<file path="config.mk">
export PLATFORM = ihp-sg13g2
export DESIGN_NAME = id_branch_unit
export DESIGN_NICKNAME = d
export VERILOG_FILES = /design/src/rtl/id_branch_unit.sv
export SDC_FILE = /design/constraint.sdc
export NUM_CORES = 1
export LEC_CHECK = 0
export BUFFER_PORTS_ARGS = -buffer_cell sg13g2_buf_4
export CORE_MARGIN = 24
export CORE_UTILIZATION = 55
export CTS_CLUSTER_SIZE = 4
export DETAILED_ROUTE_END_ITERATION = 16
export GPL_TIMING_DRIVEN = 0
export HOLD_SLACK_MARGIN = 0.06
export PLACE_DENSITY = 0.85
export SETUP_SLACK_MARGIN = 0.5
export SLEW_MARGIN = 20
export SYNTH_ARGS = -nofsm -noshare
export SYNTH_HDL_FRONTEND = slang
export SYNTH_SLANG_ARGS = --single-unit
export TNS_END_PERCENT = 10
</file>
<file path="constraint.sdc">
create_clock -name clk -period 3 [get_ports clk]
set_clock_uncertainty 0.2 [all_clocks]
set_input_delay 0.45 -clock clk [delete_from_list [all_inputs] [get_ports clk]]
set_output_delay 0.45 -clock clk [all_outputs]
set_load 0.01 [all_outputs]
</file>
<file path="src/rtl/id_branch_unit.sv">
`timescale 1ns/1ps
`default_nettype none
// ============================================================================
// id_branch_unit : IF/ID register plus ID-stage beq/bne/j/jal/jr resolution
// Revision       : 1.0
// ============================================================================
module id_branch_unit #(
  parameter logic [31:0] RESET_PC = 32'h0000_3000,
  parameter int          CNT_W    = 16
) (
  input  logic             clk,
  input  logic             reset,
  input  logic [31:0]      PC,
  input  logic [31:0]      instr_if,
  input  logic             stall,
  input  logic [31:0]      rs_val,
  input  logic [31:0]      rt_val,
  output logic             Jumpsign,
  output logic [31:0]      JumpAddr,
  output logic [31:0]      instr_id,
  output logic [31:0]      pc_id,
  output logic [31:0]      link_id,
  output logic             ds_id,
  output logic [CNT_W-1:0] taken_cnt
);

  localparam logic [5:0] OP_SPECIAL = 6'b000000;
  localparam logic [5:0] OP_J       = 6'b000010;
  localparam logic [5:0] OP_JAL     = 6'b000011;
  localparam logic [5:0] OP_BEQ     = 6'b000100;
  localparam logic [5:0] OP_BNE     = 6'b000101;
  localparam logic [5:0] FN_JR      = 6'b001000;

  logic [31:0]      instr_q, instr_d;
  logic [31:0]      pc_q, pc_d;
  logic             ds_q, ds_d;
  logic [CNT_W-1:0] cnt_q, cnt_d;

  logic [5:0]  op;
  logic [5:0]  funct;
  logic [31:0] pc_plus4;
  logic [31:0] br_target;
  logic [31:0] j_target;
  logic        is_ctrl;
  logic        taken;
  logic [31:0] target;

  assign op        = instr_q[31:26];
  assign funct     = instr_q[5:0];
  assign pc_plus4  = pc_q + 32'd4;
  assign br_target = pc_plus4 + {{14{instr_q[15]}}, instr_q[15:0], 2'b00};
  assign j_target  = {pc_plus4[31:28], instr_q[25:0], 2'b00};

  // Decode and resolve; the default target keeps JumpAddr deterministic
  // even when no transfer is in ID.
  always_comb begin
    is_ctrl = 1'b0;
    taken   = 1'b0;
    target  = pc_plus4;
    case (op)
      OP_BEQ: begin
        is_ctrl = 1'b1;
        taken   = (rs_val == rt_val);
        target  = br_target;
      end
      OP_BNE: begin
        is_ctrl = 1'b1;
        taken   = (rs_val != rt_val);
        target  = br_target;
      end
      OP_J, OP_JAL: begin
        is_ctrl = 1'b1;
        taken   = 1'b1;
        target  = j_target;
      end
      OP_SPECIAL: begin
        if (funct == FN_JR) begin
          is_ctrl = 1'b1;
          taken   = 1'b1;
          target  = rs_val;
        end
      end
      default: ;
    endcase
  end

  assign Jumpsign = taken & ~stall;
  assign JumpAddr = target;

  // The fetch word following any transfer is its delay slot; nothing is flushed.
  always_comb begin
    instr_d = instr_q;
    pc_d    = pc_q;
    ds_d    = ds_q;
    cnt_d   = cnt_q;
    if (!stall) begin
      instr_d = instr_if;
      pc_d    = PC;
      ds_d    = is_ctrl;
    end
    if (Jumpsign) begin
      cnt_d = cnt_q + {{(CNT_W-1){1'b0}}, 1'b1};
    end
  end

  always_ff @(posedge clk) begin
    if (reset) begin
      instr_q <= 32'd0;
      pc_q    <= RESET_PC;
      ds_q    <= 1'b0;
      cnt_q   <= '0;
    end else begin
      instr_q <= instr_d;
      pc_q    <= pc_d;
      ds_q    <= ds_d;
      cnt_q   <= cnt_d;
    end
  end

  assign instr_id  = instr_q;
  assign pc_id     = pc_q;
  assign ds_id     = ds_q;
  assign taken_cnt = cnt_q;
  assign link_id   = pc_q + 32'd8;

endmodule
`default_nettype wire

</file>
==> results of run 1 <==
-- logic make-up (layout without fill, tap and decap cells) --
family / after synthesis / count (layout) / share of synthesized area (%)
DFF: 81 / 81 / 27.0
xor gates and xnor gates: 143 / 143 / 14.1
and+or+nand+nor: 518 / 518 / 31.8
buffers and inverters: 152 / 667 / 8.19
AOI/OAI and AO/OA: 235 / 235 / 16.5
muxes: 19 / 19 / 2.34
other: 1 / 81 / 0.0494
-- Yosys cell counts (8+ instances only) --
cell	count	area (µm²)
or2_1	15	136
nand3_1	40	363
a21oi_1	95	862
and4_1	16	232
nand2_1	122	885
nor3_1	34	308
buf_1	102	740
nor4_1	12	131
xnor2_1	106	1540
mux2_1	19	345
nand2b_1	83	753
a221oi_1	34	494
and2_1	29	263
nor2_1	85	617
a22oi_1	22	239
o21ai_1	65	590
and3_1	13	165
nand4_1	36	392
xor2_1	37	537
a21o_1	19	241
buf_2	18	163
inv_1	22	120
nor2b_1	12	109
dfrbpq_1	81	3970
nand3b_1	8	102
-- routing by layer --
metal / up-vias / global-route usage (%)
Metal3: 1124 / 25.6
Metal2: 5161 / 37.5
Metal5: - / 0.132
Metal4: 70 / 3.02
Metal1: 5102 / -
-- cell type report --
type,instances,area [µm²],share of cell area (%)
buffer,130,1310,5.78
clock buffer,17,749,3.30
clock inverter,15,81.6,0.360
inverter,22,120,0.528
multi-input combinational,915,9730,42.9
sequential,81,3980,17.6
tie,81,588,2.59
timing repair buffer,483,6130,27.0
-- through the flow --
stage                     power [mW]  hold slack, ps  TNS [ps]
after floorplan                 1.90             114         0
after global placement          2.24             107      -689
after detailed placement        2.28             111     -6030
after CTS                       3.55            96.8     -3090
after global routing            3.74             101     -9320
final                           3.64             124     -7000
-- how the worst max path moves through the flow --
stage | start | to | slack (ps) | cells after the start
finish | pc_id[7] | JumpAddr[9] | -480 | 28
global route | pc_id[7] | JumpAddr[9] | -590 | 28
CTS | pc_id[7] | JumpAddr[26] | -220 | 19
floorplan | pc_id[4] | JumpAddr[24] | 390 | 12
detailed placement | pc_id[6] | JumpAddr[27] | -470 | 17
global placement | pc_id[5] | JumpAddr[24] | -110 | 13
-- registers in the layout, indices dropped and copies added (netlist names) --
register and cells:
taken_cnt 16, pc_id 32, instr_id 32, ds_id 1
-- power groups by stage --
stage                     Clock, mW  Sequential [mW]  Combinational [mW]
final                          1.24             1.54               0.862
after global routing           1.29             1.54               0.907
after CTS                      1.23             1.54               0.786
after detailed placement          0             1.55               0.730
after global placement            0             1.55               0.694
after floorplan                   0             1.55               0.348
-- worst max-delay path, delay by kind of cell, from the launching register on --
kind                   cells  cell delay, ps
flip-flops                 1             200
AO/OA/AOI/OAI              2             200
buffers and inverters     22            1710
AND/OR/NAND/NOR            3             320
XOR/XNOR                   1              90
-- timing repair --
action	CTS	global route
gates resized for setup	91	85
setup buffers	111	29
setup endpoints to repair	49	48
pin swaps	67	66
==> metrics.csv, run 1 <==
metric,value,unit
status,"finished, violations left",
failing checks,"max-fanout violations, negative setup slack",
Setup Slack @ Placement,-472,ps
RD Place Congestion,0.605,
vias in the first global route,10600,
synthesized area,0.0147,mm²
Seq pwr share,42.3,%
nets@finish,1862,
pin count of the biggest net entering global routing,17,
Rows,42,
Metal2 WL,25000,µm
Leakage,433,nW
routed wl Metal3,25500,µm
RSZ-0062 raised after global routing,yes,
top routing layer in use,Metal5,
Post-DRT Antenna Nets,0,
CORE AREA,0.0259,mm²
H-Tree Depth,4,
max-fanout violation count,1,
Worst-path clk slew,30,ps
Post-Route WL,59300,µm
Slew Limit Fails,0,
Starting DRT DRC Count,1522,
pwr dens,160,mW/mm²
Worst Hold End,instr_id[5],
Sw Pwr,0.894,mW
"commonest non-fill, non-tap cell in the layout",buf_4,
area delta synth->final,54.3,%
Worst setup SP type,flip-flop,
Hold Crit Start,instr_if[5],
# clock sinks,81,
# fillers,881,
"Clk Latency, worst-skew pair",310,ps
Syn Area/Cell,12.8,µm²
CTS tree,done,
kind of critical path,flip-flop to output pin,
Yosys reg bits,81,
Tightest Pin Transition,431,ps
final instance area,0.0227,mm²
CTS hold repair buffers,0,
CP dominant cell by count,buf_2,
Hold Path Depth,3,
Reg2Reg Setup Slack,520,ps
final cell count without fillers,1744,
Die Ht,212,µm
ant diodes,0,
DIE WIDTH,212,µm
Mapped Cells,1149,
worst reg-to-reg path cell count,13,
global-route wire length before repair,80900,µm
Final Core Density,87.6,%
Port-buffer cells,274,
die footprint,0.0447,mm²
clock power share,34.1,%
via count,11500,
Yosys cell types,32,
detailed-router iteration count before antenna repair,5,
warning count from the yosys run,1,
Avg WL per Cell,34.0,µm
Top Ports,277,
worst setup margin,-476,ps
CTS Root Cell,buf_8,
Starting Density,56.8,%
Crit-path slowest cell,dfrbpq_2,
critical path endpoint category,output pin,
grt total ovfl,0,
Max Fclk,288,MHz
CP peak stage delay,200,ps
worst vdd ir,3500,µV
"Max FO, Critical Path",4,
"commonest cells after routing, fill and taps aside","290 x buf_4, 227 x buf_1, 117 x nand2_1",
Critical R2R Launch,instr_id[0],
worst min-delay path class,input port to flip-flop,
post-DP HPWL,42800,µm
Tapcells,0,
CTS Buf Count,17,
Int Power,2.75,mW
antenna violations before repair,0,
CP arrival,2830,ps
final worst-path cycle share,116,%
"Primary FF master, synth",dfrbpq_1,
Longest Clk Path Bufs,2,
Via density,6.57,
final hold violation count,0,
cell count after placement,1572,
share of cells above drive strength 1,26.1,%
Combinational Power Share,23.7,%
Slew HR,82.8,%
Final setup violation count,20,
final period demand of the worst path,3480,ps
dpl cell area,0.0198,mm²
Tot GR Track Use,16.2,%
Net Sw Frac,24.5,%
Residual DRC,0,
register area share after synthesis,27.0,%
worst reg2reg endpoint,taken_cnt[14],
Max-Cap Viols,0,
Metal4 WL post-DR,8320,µm
CP Data Required Time,2350,ps
No activity file was read; power rests on OpenSTA's default activity.
==> run 2, diff against run 1 <==
--- a/config.mk
+++ b/config.mk
@@ -12,9 +12,9 @@
 export DETAILED_ROUTE_END_ITERATION = 16
 export GPL_TIMING_DRIVEN = 0
 export HOLD_SLACK_MARGIN = 0.06
+export MAX_ROUTING_LAYER = Metal4
 export PLACE_DENSITY = 0.85
 export SETUP_SLACK_MARGIN = 0.5
-export SLEW_MARGIN = 20
 export SYNTH_ARGS = -nofsm -noshare
 export SYNTH_HDL_FRONTEND = slang
 export SYNTH_SLANG_ARGS = --single-unit
==> constraint.sdc (replaced) <==
create_clock -name clk -period 4.4 [get_ports clk]
set_clock_uncertainty 0.2 [all_clocks]
set_input_delay 0.66 -clock clk [delete_from_list [all_inputs] [get_ports clk]]
set_output_delay 0.66 -clock clk [all_outputs]
set_load 0.01 [all_outputs]
==> metrics.csv, run 2 (synthesis results as in run 1) <==
metric,value,unit
nets@finish,1761,
Longest Clk Path Bufs,2,
"commonest non-fill, non-tap cell in the layout",buf_4,
post-DP HPWL,43900,µm
DIE WIDTH,212,µm
die footprint,0.0447,mm²
Worst setup SP type,flip-flop,
top routing layer in use,Metal4,
worst vdd ir,5110,µV
share of cells above drive strength 1,21.2,%
Critical R2R Launch,instr_id[31],
worst reg2reg endpoint,taken_cnt[15],
Reg2Reg Setup Slack,1430,ps
"commonest cells after routing, fill and taps aside","282 x buf_4, 192 x buf_1, 121 x nand2_1",
Rows,42,
CTS tree,done,
CP startpoint,pc_id[6],
Final Core Density,80.8,%
worst min-delay path class,flip-flop to flip-flop,
final worst-path cycle share,87.1,%
CORE AREA,0.0259,mm²
Slew HR,81.9,%
ant diodes,0,
"Clk Latency, worst-skew pair",310,ps
CTS Root Cell,buf_8,
Sw Pwr,0.570,mW
grt total ovfl,0,
routed wl Metal3,23600,µm
final period demand of the worst path,3830,ps
setup TNS,0,ps
Combinational Power Share,21.6,%
Post-DRT Antenna Nets,0,
Slew Limit Fails,0,
Net Sw Frac,23.7,%
Starting Density,56.8,%
Top Ports,277,
vias in the first global route,9757,
final hold violation count,0,
Max Fclk,261,MHz
detailed-router iteration count before antenna repair,5,
failing checks,max-fanout violations,
Tot GR Track Use,21.0,%
H-Tree Depth,4,
Metal2 WL,24000,µm
Die Ht,212,µm
footprint of the multi-input gates,0.00955,mm²
via count,10500,
Leakage,472,nW
sequential standard cell area,0.00397,mm²
Max-Cap Viols,0,
Via density,6.37,
CTS Buf Count,17,
Tightest Pin Transition,454,ps
clock power share,34.8,%
Metal4 WL post-DR,5340,µm
Int Power,1.83,mW
Tapcells,0,
kind of critical path,flip-flop to output pin,
critical path endpoint category,output pin,
Seq pwr share,43.6,%
"Max FO, Critical Path",8,
worst reg-to-reg path cell count,13,
max-fanout violation count,1,
# fillers,1138,
area delta synth->final,42.5,%
Port-buffer cells,274,
status,"finished, violations left",
Residual DRC,0,
CP Data Required Time,3540,ps
Final setup violation count,0,
CP arrival,2970,ps
pwr dens,115,mW/mm²
# clock sinks,81,
global-route wire length before repair,75300,µm
antenna violations before repair,0,
RSZ-0062 raised after global routing,yes,
Post-Route WL,52900,µm
crit path to,JumpAddr[26],
Avg WL per Cell,32.2,µm
RD Place Congestion,0.765,
pin count of the biggest net entering global routing,17,
Starting DRT DRC Count,961,
Worst-path clk slew,30,ps
==> run 2: worst min-delay path by stage <==
stage                      start           end  cells after the start
floorplan           instr_id[16]  instr_id[16]                      2
global placement           ds_id         ds_id                      2
detailed placement         ds_id         ds_id                      2
CTS                        ds_id         ds_id                      2
global route               ds_id         ds_id                      2
finish                     ds_id         ds_id                      2
==> run 2: per-stage QoR <==
step                hold slack (ps)  setup slack [ps]  power, mW  instance area (µm²)  cells
finish                          124               566       2.40                20900   1643
global route                    142               395       2.48                20900   1643
CTS                             117               475       2.39                20700   1614
detailed placement              107               580       1.55                19800   1572
global placement                104               896       1.53                19300   1503
floorplan                       114              1520       1.29                15300   1229
==> run 2: worst max-delay path: stages (launching register included) <==
cell      delay, ps
dfrbpq_1        210
buf_8            90
buf_2           120
nand4_1         180
buf_4           150
nor4_2          220
xnor2_1         220
xnor2_1         210
nand3b_1        250
o21ai_1         170
nand3b_1        190
a21oi_1         210
a21oi_1         110
o21ai_1         190
buf_4           150
==> run 2: layout make-up <==
type                       instances  share of cell area [%]
clock inverter                    15                   0.390
timing repair buffer             382                    22.9
sequential                        81                    18.9
tie                               81                    2.81
clock buffer                      17                    3.58
inverter                          22                   0.572
buffer                           130                    5.22
multi-input combinational        915                    45.6
==> run 2: power by group through the flow <==
stage / Sequential [mW] / Clock, mW / Combinational (mW)
2_1_floorplan: 1.06 / 0 / 0.236
3_3_place_gp: 1.05 / 0 / 0.472
3_5_place_dp: 1.06 / 0 / 0.498
4_1_cts: 1.05 / 0.843 / 0.503
5_1_grt: 1.05 / 0.876 / 0.554
6_report: 1.05 / 0.836 / 0.519
==> run 2: routing by layer <==
layer | vias up | GRT usage, %
Metal4 | 0 | 1.58
Metal2 | 4783 | 36.4
Metal1 | 4891 | -
Metal3 | 791 | 24.1
Metal5 | - | -
==> run 2: timing repair <==
item / 4_1_cts / 5_1_grt
gates cloned: 0 / 0
setup buffers: 10 / 29
pin swaps: 7 / 18
hold endpoints to repair: 0 / 0
gates resized for setup: 3 / 16
endpoints found under the setup margin: 12 / 16
hold buffers: 0 / 0
